`config.mk`:
```
export PLATFORM = ihp-sg13g2
export DESIGN_NAME = serial_fa_adder
export DESIGN_NICKNAME = d
export VERILOG_FILES = /design/src/rtl/fa_pkg.sv /design/src/rtl/fa_cell.sv /design/src/rtl/serial_fa_adder.sv
export SDC_FILE = /design/constraint.sdc
export NUM_CORES = 1
export LEC_CHECK = 0
export ABC_CLOCK_PERIOD_IN_PS = 1200
export BUFFER_PORTS_ARGS = -buffer_cell sg13g2_buf_2
export CORE_UTILIZATION = 51
export DETAILED_ROUTE_END_ITERATION = 10
export PLACE_DENSITY = 0.79
export SLEW_MARGIN = 20
export SYNTH_ARGS = -nofsm -noshare
export SYNTH_HDL_FRONTEND = slang
export SYNTH_SLANG_ARGS = --single-unit
```
`constraint.sdc`:
```
create_clock -name clk -period 1.2 [get_ports clk]
set_input_delay 0.12 -clock clk [delete_from_list [all_inputs] [get_ports clk]]
set_output_delay 0.12 -clock clk [all_outputs]
set_load 0.01 [all_outputs]
```
`src/rtl/fa_pkg.sv`:
```
// Shared types and helpers for the bit-serial adder.
package fa_pkg;

  typedef enum logic [1:0] {
    IDLE = 2'd0,
    RUN  = 2'd1,
    DONE = 2'd2
  } state_t;

  // Bit-counter width: clog2 of the operand width, never less than one bit.
  function automatic int cnt_width(input int w);
    if (w <= 1) return 1;
    return $clog2(w);
  endfunction

endpackage

```
`src/rtl/fa_cell.sv`:
```
// Combinational one-bit full adder; the only arithmetic in the datapath.
module fa_cell (
  input  logic ain,
  input  logic bin,
  input  logic cin,
  output logic sout,
  output logic cout
);

  // Classic sum/majority equations.
  always_comb begin
    sout = ain ^ bin ^ cin;
    cout = (ain & bin) | (ain & cin) | (bin & cin);
  end

endmodule

```
`src/rtl/serial_fa_adder.sv`:
```
// Bit-serial adder/subtractor: one full-adder cell, LSB first, one bit per clock.
//
//   state | meaning
//   IDLE  | waiting for start, results held
//   RUN   | processing one operand bit per edge
//   DONE  | one-cycle result-valid pulse, may restart back-to-back
module serial_fa_adder
  import fa_pkg::*;
#(
  parameter int WIDTH = 8
) (
  input  logic             clk,
  input  logic             rst,
  input  logic             start,
  input  logic             sub,
  input  logic [WIDTH-1:0] ain,
  input  logic [WIDTH-1:0] bin,
  input  logic             cin,
  output logic             busy,
  output logic             done,
  output logic [WIDTH-1:0] sout,
  output logic             cout,
  output logic             ovf
);

  localparam int            CW   = cnt_width(WIDTH);
  localparam logic [CW-1:0] LAST = CW'(WIDTH - 1);

  state_t           state, state_nxt;
  logic             load, shift, last;
  logic [WIDTH-1:0] a_sh, b_sh, acc, acc_nxt;
  logic             carry;
  logic [CW-1:0]    bitcnt;
  logic             s_bit, c_bit;

  fa_cell u_cell (
    .ain  (a_sh[0]),
    .bin  (b_sh[0]),
    .cin  (carry),
    .sout (s_bit),
    .cout (c_bit)
  );

  // Sum bits enter the accumulator from the MSB side so the LSB ends up at bit 0.
  generate
    if (WIDTH == 1) begin : g_acc1
      assign acc_nxt = s_bit;
    end else begin : g_accn
      assign acc_nxt = {s_bit, acc[WIDTH-1:1]};
    end
  endgenerate

  // State register.
  always_ff @(posedge clk) begin
    if (rst) state <= IDLE;
    else     state <= state_nxt;
  end

  // Next-state and datapath control decode.
  always_comb begin
    state_nxt = state;
    load      = 1'b0;
    shift     = 1'b0;
    last      = 1'b0;
    case (state)
      IDLE: begin
        if (start) begin
          load      = 1'b1;
          state_nxt = RUN;
        end
      end
      RUN: begin
        shift = 1'b1;
        if (bitcnt == LAST) begin
          last      = 1'b1;
          state_nxt = DONE;
        end
      end
      DONE: begin
        if (start) begin
          load      = 1'b1;
          state_nxt = RUN;
        end else begin
          state_nxt = IDLE;
        end
      end
      default: state_nxt = IDLE;
    endcase
  end

  // Operand capture, serial shifting and result registers.
  always_ff @(posedge clk) begin
    if (rst) begin
      a_sh   <= '0;
      b_sh   <= '0;
      acc    <= '0;
      carry  <= 1'b0;
      bitcnt <= '0;
      sout   <= '0;
      cout   <= 1'b0;
      ovf    <= 1'b0;
    end else if (load) begin
      // Subtract as A + ~B + 1; cin becomes a borrow, hence the inversion.
      a_sh   <= ain;
      b_sh   <= bin ^ {WIDTH{sub}};
      carry  <= cin ^ sub;
      bitcnt <= '0;
    end else if (shift) begin
      a_sh   <= a_sh >> 1;
      b_sh   <= b_sh >> 1;
      acc    <= acc_nxt;
      carry  <= c_bit;
      bitcnt <= bitcnt + CW'(1);
      if (last) begin
        sout <= acc_nxt;
        cout <= c_bit;
        ovf  <= carry ^ c_bit;
      end
    end
  end

  assign busy = (state == RUN);
  assign done = (state == DONE);

endmodule

```
Yosys cells after proc, flatten, opt, wreduce, memory -nomap -nowiden
Index checks and enable logic that the tools add are counted.

word-level totals
  register bits = 40
  logic and storage cells = 48
  memories kept = 0
  ROM bits = 0
  latch bits = 0
  RAM bits = 0

cells by class
  bitwise operators = 11
  divide/modulo/power cells = 0
  $mul = 0
  add/sub/neg operators = 1
  mux-type cells = 15
  $lt $le $gt $ge = 0
  equal/unequal tests = 5
  reductions and logical operators = 7
  shift operators = 0

operator list
  cell                   count
  $mux W8                4
  $mux W1                8
  $xor A8 B8 Y8          1
  $pmux W2 S3            1
  $mux W2                2
  $reduce_and A2 Y1      2
  $reduce_or A2 Y1       2
  $xor A1 B1 Y1          4
  $add A3 B1 Y3 const B  1
  $and A1 B1 Y1          3
  $eq A3 B3 Y1 const B   1
  $reduce_and A3 Y1      1
  $eq A2 B1 Y1 const B   1
  $eq A2 B2 Y1 const B   1
  $logic_not A2 Y1       1
  $ne A2 B1 Y1 const B   1
  $ne A2 B2 Y1 const B   1
  $or A1 B1 Y1           2
  $reduce_bool A2 Y1     1
  $not A1 Y1             1

Longest topological paths before layout
Gate-level depths: netlist of the first run.

  depth in word-level cells = 5
  mapped depth = 6
  depth with buffers taken out = 5

Hierarchy
A second synthesis of the first run with hierarchy kept.

unflattened totals
  cell total of the unflattened synthesis = 203
  area total of the unflattened synthesis = 3661.2 um^2

by module, submodules not included
  module           area each (um^2)  cells each  seq. area each (um^2)  instances
  serial_fa_adder  3608.5            198         1910.6                 1
  fa_cell          52.6              5           0.0                    1

Worst setup path after synthesis of the first run
No wires, ideal clock.

  kind = register to register
  start = reg state[1]
  end = reg cout
  period minus slack after synthesis = 846 ps
  data required time = 1074 ps
  path slack = 354 ps
  stages on the path, launching flop included = 7
  arrival = 720 ps
  buffers on the path = 2
  setup time = 126 ps
  path through = dfrbpq_1 > nand2b_2 > buf_8 > or2_2 > buf_8 > nand2_1 > a21oi_2

on the way
  cells in the longest elaborated chain, start to end = 5
  elaborated cells between the ends (all ways) = 9
  classes of those cells = 2 x eq/ne; 3 x mux; 1 x bitwise; 3 x reduce/logical

ends and longest elaborated chain
  element                                                  line                    RTL
  start, declared                                          serial_fa_adder.sv:29   state_t state, state_nxt;
  start signal, assigned                                   serial_fa_adder.sv:56   else state <= state_nxt;
  $eq A2 B2 Y1 / $logic_not A2 Y1 (equally long branches)  serial_fa_adder.sv:65   case (state)
  $reduce_or A2 Y1 (no source line)                        n/a
  $mux W1                                                  n/a
  $not A1 Y1 (no source line)                              n/a
  $reduce_and A3 Y1 (no source line) (*)                   n/a
  end signal, assigned                                     serial_fa_adder.sv:116  cout <= c_bit;
  end, declared                                            serial_fa_adder.sv:22   output logic cout,

Every way passes the cells marked *; elsewhere a longest branch is shown, timed or not.
A chain may end at the register's enable or synchronous reset.

Worst setup path in the final report of the first run
  start = reg state[0]
  end = reg a_sh[6]

on the way
  cells in the longest elaborated chain, start to end = 4
  elaborated cells between the ends (all ways) = 8
  classes of those cells = 2 x eq/ne; 3 x mux; 3 x reduce/logical

ends and longest elaborated chain
  element                                                  line                    RTL
  $eq A2 B2 Y1 / $logic_not A2 Y1 (equally long branches)  serial_fa_adder.sv:65
  $reduce_or A2 Y1 (no source line)                        n/a
  $mux W1                                                  n/a
  $mux W8 / $reduce_bool A2 Y1 (equally long branches)     n/a
  end signal, assigned                                     serial_fa_adder.sv:104  a_sh <= ain;
  end signal, assigned                                     serial_fa_adder.sv:109  a_sh <= a_sh >> 1;
  end, declared                                            serial_fa_adder.sv:31   logic [WIDTH-1:0] a_sh, b_sh, acc, acc_nxt;

Several ways; a longest one is shown, not always the timed one.

==> impl_metrics.py, run 1 <==
metrics = {
    "floorplanning": {
        "die_h_um": 116.7,
        "die_area_sq_um": 13610,
        "rows": 21,
        "taps": 0,
        "initial_core_util_pct": 52.80,
        "die_x_um": 116.7,
        "top_level_ports": 33,
        "floorplan.core_area_sq_um": 6439,
    },
    "grt": {
        "groute.usage.overall_pct": 6.091,
        "first_global_vias": 1556,
        "grt_first_pass_wirelength_um": 9216,
        "overflow": 0,
        "grt_start_max_net_pins": 9,
        "grt_antenna_before_repair": 0,
    },
    "clock_tree": {
        "worstSkewPairLatency_ns": 0.22,
        "post-cts-setup-buffers": 0,
        "ctsLongestPathBuffers": 2,
        "ctsHoldBuffers": 0,
        "cts_tree": "built",
        "root_buffer": "sg13g2_buf_4",
        "inserted_clock_buffers": 9,
        "numClockSinks": 39,
        "postCtsResizedCells": 0,
        "h_tree_depth": 3,
        "cts.clk_slew.worst_paths_ns": 0.04,
    },
    "placed_design": {
        "gp_congestion": 0.4815,
        "dp_hpwl_um": 4248,
        "io_buffers": 32,
        "dp_slack_ns": 0.1766,
    },
    "critical_path": {
        "r2r_start": "state[0]",
        "timing.reg2reg.worst_path_depth": 6,
        "cp_cell_sequence": "nand2b_2 -> inv_4 -> buf_1 -> buf_1 -> a22oi_1 -> a21oi_1",
        "timing.critical_path.arrival_ns": 1.15,
        "crit_path_max_fanout": 8,
        "path_common_cell": "sg13g2_buf_1",
        "critical-path-top-delay-family": "buffers and inverters",
        "worstPathRequired_ns": 1.29,
        "crit_path_end_kind": "flop",
        "r2r_end": "a_sh[6]",
        "cpPeakStageDelay_ns": 0.22,
        "r2r_setup_slack_ns": 0.15,
        "timing.critical_path.slowest_stage_cell": "sg13g2_dfrbpq_1",
        "timing.setup.critical_path_class": "flop to flop",
        "crit_path_start_kind": "flop",
        "critPathBufInv": 3,
    },
    "route": {
        "route.antenna.remaining_nets": 0,
        "route.final.wire_length_um": 5534,
        "viasPerCell": 5.294,
        "drt_first_iter_violations": 63,
        "wire_per_inst_um": 19.84,
        "drc": 0,
        "vias": 1477,
        "dr.pass1.iters": 4,
    },
    "sta": {
        "final_clock_skew_ns": 0.004746,
        "relative_slew_slack_pct": 92.34,
        "setup-violations-final": 0,
        "period_minus_slack_ns": 1.051,
        "unrepaired_setup_endpoints_after_global_routing": "false",
        "final_min_period_over_clock_period_pct": 87.60,
        "fmaxAchievable_ghz": 0.9513,
        "final_ws_setup_ns": 0.1488,
        "hold_ws_ns": 0.07405,
        "slew_violations": 0,
        "measured_slew_at_the_worst_slew_check_pin_ns": 0.1922,
        "number_of_max_fanout_violations_in_the_final_report": 0,
        "finalHoldViolCount": 0,
        "tns_ns": 0,
    },
    "yosys": {
        "ys_seq_area_share_pct": 56.20,
        "netlist_cell_types": 28,
        "synth_seq_cells": 39,
        "synth.yosys.warnings": 1,
        "netlist_instances": 192,
        "synth.cell_area_sq_um": 3400,
        "synthesis.area_per_instance_sq_um": 17.71,
    },
    "power_and_ir_drop": {
        "power.leakage_nw": 160.5,
        "power_per_cell_area_nw_per_um2": 631.6,
        "peakVddDrop_mv": 9.701,
    },
    "run": {
        "cap_violations": 0,
    },
    "min_path": {
        "hold_path_depth": 2,
        "whs_endpoint": "state[0]",
        "worst_hold_startpoint": "rst",
        "hp-class": "input port to flop",
    },
    "layout": {
        "drive_gt1_share_pct": 20.79,
        "diodes": 0,
        "final_net_count": 301,
        "area_growth_syn_to_layout_pct": 20.60,
    },
    "status": {
        "result_of_the_run": "complete, no violations",
    },
}
## per-layer routing
metal   routed length (um)  track usage, %
Metal2                3083           16.03
Metal3                2355           9.249
Metal4                  95               0
Metal5                   0               0
## sequential cells by signal, indices dropped and copies added, names as in the netlist
signal,cells
a_sh,8
acc,7
b_sh,8
bitcnt,3
carry,1
cout,1
ovf,1
sout,8
state,2
## cells by family after synthesis
group                     count (synthesis)  share of synthesized area, %
buffers and inverters                    15                         4.803
AOI/OAI and AO/OA                        53                         15.41
and+or+nand+nor                          70                         17.40
DFF                                      39                         56.20
xor gates and xnor gates                 14                         5.978
other                                     1                        0.2135
## placed cells by master (no fill, tap or decap), types with 2 or more instances in the layout
master and instances:
sg13g2_buf_4 9, sg13g2_nand2_2 8, sg13g2_dfrbpq_1 39, sg13g2_nor3_1 4
sg13g2_inv_1 3, sg13g2_nand3_1 2, sg13g2_buf_2 33, sg13g2_a21oi_1 30
sg13g2_a22oi_1 16, sg13g2_nor2_2 3, sg13g2_nand2b_1 2, sg13g2_tiehi 39
sg13g2_nor2b_1 3, sg13g2_xor2_1 10, sg13g2_nor2_1 5, sg13g2_o21ai_1 4
sg13g2_buf_1 18, sg13g2_xnor2_1 4, sg13g2_nand2_1 38
## per-stage QoR
stage                     cell area (sq um)  power [mW]  utilization [%]  instances
after CTS                              4101       2.608            63.68        279
after global routing                   4101       2.689            63.68        279
after detailed placement               3964       2.054            61.57        269
after global placement                 3964       2.049            61.57        269
after floorplan                        3676       1.999                -        230
final                                  4101       2.590            63.68        279
## Yosys cell counts
| master | number | area share [%] |
|---|---|---|
| sg13g2_a21oi_1 | 30 | 8.0 |
| sg13g2_inv_4 | 1 | 0.32 |
| sg13g2_dfrbpq_1 | 39 | 56 |
| sg13g2_a21o_1 | 1 | 0.37 |
| sg13g2_inv_1 | 2 | 0.32 |
| sg13g2_a21oi_2 | 1 | 0.43 |
| sg13g2_nand2_2 | 8 | 2.6 |
| sg13g2_o21ai_1 | 4 | 1.1 |
| sg13g2_nor2b_2 | 1 | 0.37 |
| sg13g2_xnor2_1 | 4 | 1.7 |
| sg13g2_buf_1 | 6 | 1.3 |
| sg13g2_xor2_1 | 10 | 4.3 |
| sg13g2_buf_8 | 3 | 2.1 |
| sg13g2_a22oi_1 | 16 | 5.1 |
| sg13g2_nor2_2 | 3 | 0.96 |
| sg13g2_nand2b_1 | 2 | 0.53 |
| sg13g2_nor3_1 | 4 | 1.1 |
| sg13g2_nand3_1 | 2 | 0.53 |
| sg13g2_nor2b_1 | 3 | 0.80 |
| sg13g2_or2_2 | 1 | 0.32 |
| sg13g2_tiehi | 1 | 0.21 |
| sg13g2_nand2_1 | 38 | 8.1 |
| sg13g2_buf_2 | 3 | 0.80 |
| sg13g2_nand3b_1 | 1 | 0.37 |
| sg13g2_a221oi_1 | 1 | 0.43 |
| sg13g2_nand2b_2 | 1 | 0.43 |
| sg13g2_and2_1 | 1 | 0.27 |
| sg13g2_nor2_1 | 5 | 1.1 |
## worst max path at each step
stage	slack [ns]	depth (start not counted)	end	from
CTS	0.16	6	a_sh[6]	state[0]
floorplan	0.35	6	cout	state[1]
finish	0.15	6	a_sh[6]	state[0]
global route	0.04	6	a_sh[2]	state[0]
global placement	0.22	5	sout[4]	bitcnt[1]
detailed placement	0.18	6	a_sh[6]	state[0]
## layout make-up
cell class / count / area, sq um
clock buffers: 9 / 130.6
inverters: 3 / 21.77
tie cells: 39 / 283.0
fillers: 349 / 2339
clock inverters: 1 / 5.443
repair buffers: 51 / 430.0
multi-input cells: 137 / 1319
flip-flops and latches: 39 / 1911
## power breakdown
part | internal (mW) | total [mW] | switching [mW]
combinational | 0.0771 | 0.192 | 0.115
sequential | 1.82 | 1.85 | 0.0263
clock | 0.277 | 0.553 | 0.276
No activity file was read; power rests on OpenSTA's default activity.
==> run 2, diff against run 1 <==
--- a/config.mk
+++ b/config.mk
@@ -9,6 +9,7 @@
 export BUFFER_PORTS_ARGS = -buffer_cell sg13g2_buf_2
 export CORE_UTILIZATION = 51
 export DETAILED_ROUTE_END_ITERATION = 10
+export GPL_ROUTABILITY_DRIVEN = 0
 export PLACE_DENSITY = 0.79
 export SLEW_MARGIN = 20
 export SYNTH_ARGS = -nofsm -noshare
==> constraint.sdc (replaced) <==
create_clock -name clk -period 1.2 [get_ports clk]
set_input_delay 0.24 -clock clk [delete_from_list [all_inputs] [get_ports clk]]
set_output_delay 0.24 -clock clk [all_outputs]
set_load 0.01 [all_outputs]
==> impl_metrics.py, run 2 (synthesis gave the netlist of run 1 again) <==
metrics = {
    "clock_tree": {
        "root_buffer": "sg13g2_buf_4",
        "cts_tree": "built",
        "ctsLongestPathBuffers": 2,
        "numClockSinks": 39,
        "cts.clk_slew.worst_paths_ns": 0.04,
        "worstSkewPairLatency_ns": 0.22,
        "ctsHoldBuffers": 0,
        "inserted_clock_buffers": 9,
        "h_tree_depth": 3,
    },
    "route": {
        "dr.pass1.iters": 4,
        "route.antenna.remaining_nets": 0,
        "viasPerCell": 5.426,
        "route.final.wire_length_um": 5542,
        "drt_first_iter_violations": 97,
        "drc": 0,
        "wire_per_inst_um": 19.65,
        "vias": 1530,
    },
    "floorplanning": {
        "die_h_um": 116.7,
        "die_x_um": 116.7,
        "initial_core_util_pct": 52.80,
        "die_area_sq_um": 13610,
        "top_level_ports": 33,
        "floorplan.core_area_sq_um": 6439,
        "rows": 21,
        "taps": 0,
    },
    "sta": {
        "number_of_max_fanout_violations_in_the_final_report": 0,
        "final_clock_skew_ns": 0.003057,
        "finalHoldViolCount": 0,
        "final_min_period_over_clock_period_pct": 89.88,
        "tns_ns": 0,
        "measured_slew_at_the_worst_slew_check_pin_ns": 0.1768,
        "unrepaired_setup_endpoints_after_global_routing": "false",
        "relative_slew_slack_pct": 92.95,
        "fmaxAchievable_ghz": 0.9271,
        "period_minus_slack_ns": 1.079,
        "setup-violations-final": 0,
        "hold_ws_ns": 0.1858,
        "slew_violations": 0,
    },
    "power_and_ir_drop": {
        "fin_total_pwr_mw": 2.599,
        "total_switching_power_mw": 0.4173,
        "switching_share_pct": 16.06,
        "peakVddDrop_mv": 6.156,
        "p_seq_share_pct": 71.1,
        "power.internal_mw": 2.181,
        "power.leakage_nw": 160.4,
        "clockPowerShare_pct": 21.2,
        "power_per_cell_area_nw_per_um2": 627.4,
        "combinationalPowerShare_pct": 7.8,
    },
    "layout": {
        "area_growth_syn_to_layout_pct": 21.83,
        "instances_no_fill": 282,
        "area_taken_by_multi_input_logic_gates_sq_um": 1319,
        "final_net_count": 304,
        "mostFrequentLayoutCells": "39 x sg13g2_dfrbpq_1, 39 x sg13g2_tiehi, 38 x sg13g2_nand2_1",
        "reg_top3": "a_sh x8, b_sh x8, sout x8",
        "drive_gt1_share_pct": 21.63,
        "diodes": 0,
        "finish.utilization_pct": 64.33,
        "ff_latch_area_sq_um": 1911,
        "fillers": 337,
    },
    "grt": {
        "groute.layer.metal4.usage_pct": 0,
        "grt_first_pass_wirelength_um": 9108,
        "grt_start_max_net_pins": 9,
        "global_route.usage.metal3_pct": 8.238,
        "global_route.usage.metal2_pct": 17.40,
        "groute.usage.overall_pct": 6.091,
        "grt_antenna_before_repair": 0,
        "first_global_vias": 1502,
        "overflow": 0,
        "busiest_layer": "Metal2",
    },
    "critical_path": {
        "cp_cell_sequence": "nand2b_2 -> buf_1 -> or2_2 -> buf_1 -> nand2_1 -> a21oi_1",
        "crit_path_end_kind": "flop",
        "critPathBufInv": 2,
        "timing.critical_path.slowest_stage_cell": "sg13g2_dfrbpq_1",
        "path_common_cell": "sg13g2_buf_1",
        "timing.setup.critical_path_class": "flop to flop",
        "crit_path_max_fanout": 7,
        "worstPathRequired_ns": 1.30,
        "timing.critical_path.arrival_ns": 1.18,
        "cpPeakStageDelay_ns": 0.20,
        "crit_path_start_kind": "flop",
        "critical-path-top-delay-family": "simple AND/OR/NAND/NOR gates",
    },
    "placed_design": {
        "dp_hpwl_um": 4376,
        "post-place-cells": 270,
        "io_buffers": 32,
    },
    "status": {
        "result_of_the_run": "complete, no violations",
    },
    "min_path": {
        "hp-class": "input port to flop",
    },
    "run": {
        "cap_violations": 0,
    },
}
==> run 2: changes by cell type in the layout (fill, tap and decap cells not counted), sizes merged <==
| cell | previous run | this run |
|---|---|---|
| buf | 60 | 63 |
==> run 2: final cells by class <==
type / count / share of cell area (%)
inverter: 3 / 0.5256
timing repair buffer: 54 / 11.39
clock buffer: 9 / 3.154
sequential: 39 / 46.12
clock inverter: 1 / 0.1314
tie: 39 / 6.833
multi-input combinational: 137 / 31.84
==> run 2: metal layers <==
layer   wire length [um]  share of wire [%]  vias up
Metal2              3173                 57      675
Metal1                 -                  -      825
Metal4               138                2.5        3
Metal5                20               0.36        -
Metal3              2210                 40       27
==> run 2: worst paths after layout <==
path                                from  endpoint  slack [ns]  cells past startpoint
worst max-delay path            state[1]   sout[0]        0.12                      6
worst min-delay path                 rst   a_sh[4]        0.19                      2
worst max register to register  state[1]   sout[0]        0.12                      6
worst min register to register    acc[1]    acc[1]        0.30                      2
==> run 2: what timing repair did <==
item                                    4_1_cts  5_1_grt
endpoints found under the setup margin        0        1
resized for setup                             0        0
setup buffers                                 0        2
==> run 2: power by group through the flow <==
stage,registers (mW),logic (mW),clock network (mW)
finish,1.85,0.202,0.550
detailed placement,1.87,0.197,0
global placement,1.87,0.192,0
global route,1.85,0.226,0.624
CTS,1.85,0.198,0.570
floorplan,1.86,0.141,0
==> run 2: stage by stage <==
stage | area (sq um) | setup WS [ns]
final | 4142 | 0.1214
after global routing | 4142 | 0.03862
after CTS | 4128 | 0.03362
after detailed placement | 3992 | 0.1727
after global placement | 3992 | 0.1918
after floorplan | 3676 | 0.3544
==> run 3, diff against run 2 <==
--- a/config.mk
+++ b/config.mk
@@ -10,6 +10,7 @@
 export CORE_UTILIZATION = 51
 export DETAILED_ROUTE_END_ITERATION = 10
 export GPL_ROUTABILITY_DRIVEN = 0
+export GPL_TIMING_DRIVEN = 0
 export PLACE_DENSITY = 0.79
 export SLEW_MARGIN = 20
 export SYNTH_ARGS = -nofsm -noshare
==> impl_metrics.py, run 3 (synthesis gave the netlist of run 1 again) <==
metrics = {
    "layout": {
        "drive_gt1_share_pct": 23.43,
        "instances_no_fill": 286,
        "layout_commonest_cell": "sg13g2_tiehi",
        "reg_top3": "a_sh x8, b_sh x8, sout x8",
        "fillers": 338,
        "finish.utilization_pct": 65.79,
        "final_net_count": 308,
        "area_growth_syn_to_layout_pct": 24.60,
        "mostFrequentLayoutCells": "39 x sg13g2_tiehi, 38 x sg13g2_nand2_1, 38 x sg13g2_dfrbpq_1",
        "diodes": 0,
    },
    "route": {
        "drc": 0,
        "dr.pass1.iters": 4,
        "wire_per_inst_um": 20.18,
        "viasPerCell": 5.224,
        "route.final.wire_length_um": 5771,
        "wl_metal3_um": 2506,
        "drt_first_iter_violations": 82,
        "wl_metal2_um": 3199,
        "route.antenna.remaining_nets": 0,
        "wl_metal4_um": 65,
        "vias": 1494,
    },
    "critical_path": {
        "r2r_setup_slack_ns": 0.08,
        "path_common_cell": "sg13g2_buf_8",
        "cp_cell_sequence": "nand2b_2 -> buf_8 -> buf_2 -> or2_2 -> buf_8 -> buf_4 -> nand2_1 -> a21oi_1",
        "timing.setup.critical_path_class": "flop to flop",
        "crit_path_start_kind": "flop",
        "r2r_end": "sout[5]",
        "timing.critical_path.arrival_ns": 1.22,
        "cpPeakStageDelay_ns": 0.19,
        "timing.critical_path.slowest_stage_cell": "sg13g2_dfrbpq_1",
        "worstPathRequired_ns": 1.30,
        "timing.reg2reg.worst_path_depth": 8,
        "r2r_start": "state[1]",
        "crit_path_max_fanout": 8,
        "crit_path_end_kind": "flop",
    },
    "grt": {
        "overflow": 0,
        "grt_antenna_before_repair": 0,
        "first_global_vias": 1520,
        "grt_start_max_net_pins": 9,
        "grt_first_pass_wirelength_um": 9122,
        "groute.usage.overall_pct": 6.136,
    },
    "sta": {
        "number_of_max_fanout_violations_in_the_final_report": 0,
        "final_ws_setup_ns": 0.08240,
        "setup-violations-final": 0,
        "relative_slew_slack_pct": 89.98,
        "unrepaired_setup_endpoints_after_global_routing": "false",
        "finalHoldViolCount": 0,
        "measured_slew_at_the_worst_slew_check_pin_ns": 0.2513,
        "final_clock_skew_ns": 0.003909,
        "fmaxAchievable_ghz": 0.8948,
        "slew_violations": 0,
        "tns_ns": 0,
        "final_min_period_over_clock_period_pct": 93.13,
        "period_minus_slack_ns": 1.118,
    },
    "floorplanning": {
        "floorplan.core_area_sq_um": 6439,
        "initial_core_util_pct": 52.80,
        "rows": 21,
        "die_x_um": 116.7,
        "die_area_sq_um": 13610,
        "die_h_um": 116.7,
        "taps": 0,
        "top_level_ports": 33,
    },
    "min_path": {
        "whs_endpoint": "a_sh[7]",
        "hp-class": "input port to flop",
        "worst_hold_startpoint": "ain[7]",
        "hold_path_depth": 3,
    },
    "placed_design": {
        "dp_hpwl_um": 4388,
        "post-place-cells": 275,
        "dp_slack_ns": -0.1473,
        "io_buffers": 31,
    },
    "clock_tree": {
        "cts.clk_slew.worst_paths_ns": 0.04,
        "numClockSinks": 39,
        "worstSkewPairLatency_ns": 0.23,
        "ctsLongestPathBuffers": 2,
        "root_buffer": "sg13g2_buf_4",
        "inserted_clock_buffers": 9,
        "ctsHoldBuffers": 0,
        "cts_tree": "built",
        "h_tree_depth": 3,
    },
    "run": {
        "cap_violations": 0,
    },
    "status": {
        "result_of_the_run": "complete, no violations",
    },
    "power_and_ir_drop": {
        "power_per_cell_area_nw_per_um2": 621.0,
        "fin_total_pwr_mw": 2.631,
        "power.leakage_nw": 155.5,
        "peakVddDrop_mv": 9.401,
    },
}
[run 3: cell count changes in the layout (fill, tap and decap cells not counted)]
cell and change:
sg13g2_buf_8 +3, sg13g2_buf_4 +2, sg13g2_buf_1 -1, sg13g2_dfrbpq_1 -1
sg13g2_dfrbpq_2 +1
[run 3: cell type report]
type / count / area, sq um / area share [%]
repair buffers: 46 / 408.2 / 9.636
clock buffers: 9 / 130.6 / 3.084
plain buffers: 12 / 156.0 / 3.683
multi-input cells: 137 / 1319 / 31.14
clock inverters: 1 / 5.443 / 0.1285
flip-flops and latches: 39 / 1912 / 45.14
tie cells: 39 / 283.0 / 6.681
inverters: 3 / 21.77 / 0.5139
[run 3: per-stage QoR]
| step | area (sq um) | hold WS (ns) |
|---|---|---|
| 6_report | 4237 | 0.2078 |
| 5_1_grt | 4237 | 0.2038 |
| 4_1_cts | 4209 | 0.1956 |
| 3_5_place_dp | 4059 | 0.2827 |
| 3_3_place_gp | 3957 | 0.2839 |
| 2_1_floorplan | 3676 | 0.2733 |
[run 3: repair_timing]
item | in CTS | in global routing
setup endpoints to repair | 17 | 13
gates resized for setup | 4 | 4
setup buffers | 1 | 0
pin swaps | 1 | 0
hold endpoints to repair | 0 | 0
[run 3: worst max-delay path by stage]
stage	depth (start not counted)	from	endpoint	slack, ns
3_5_place_dp	8	state[1]	a_sh[2]	-0.15
3_3_place_gp	5	start	b_sh[4]	0.23
2_1_floorplan	6	state[1]	cout	0.35
4_1_cts	8	state[0]	sout[4]	0.02
5_1_grt	8	state[1]	sout[3]	0.004
6_report	8	state[1]	sout[5]	0.08
[run 3: worst max-delay path: cells and delay by family, from the launching register on]
kind / cells / cell delay (ns)
AOI/OAI and AO/OA: 1 / 0.06
buffers and inverters: 4 / 0.39
DFF: 1 / 0.19
and+or+nand+nor: 3 / 0.35
[run 3: power by group]
group	internal [mW]	switching, mW	total, mW
clock	0.277	0.288	0.565
combinational	0.0976	0.123	0.221
sequential	1.82	0.0259	1.85
total	2.19	0.437	2.63
[run 3: per-layer routing]
| metal | part of all wire (%) | GRT usage, % | vias to the layer above |
|---|---|---|---|
| Metal5 | 0 | 0 | - |
| Metal4 | 1.1 | 0 | 0 |
| Metal3 | 43 | 9.560 | 19 |
| Metal2 | 55 | 15.82 | 645 |
| Metal1 | - | - | 830 |
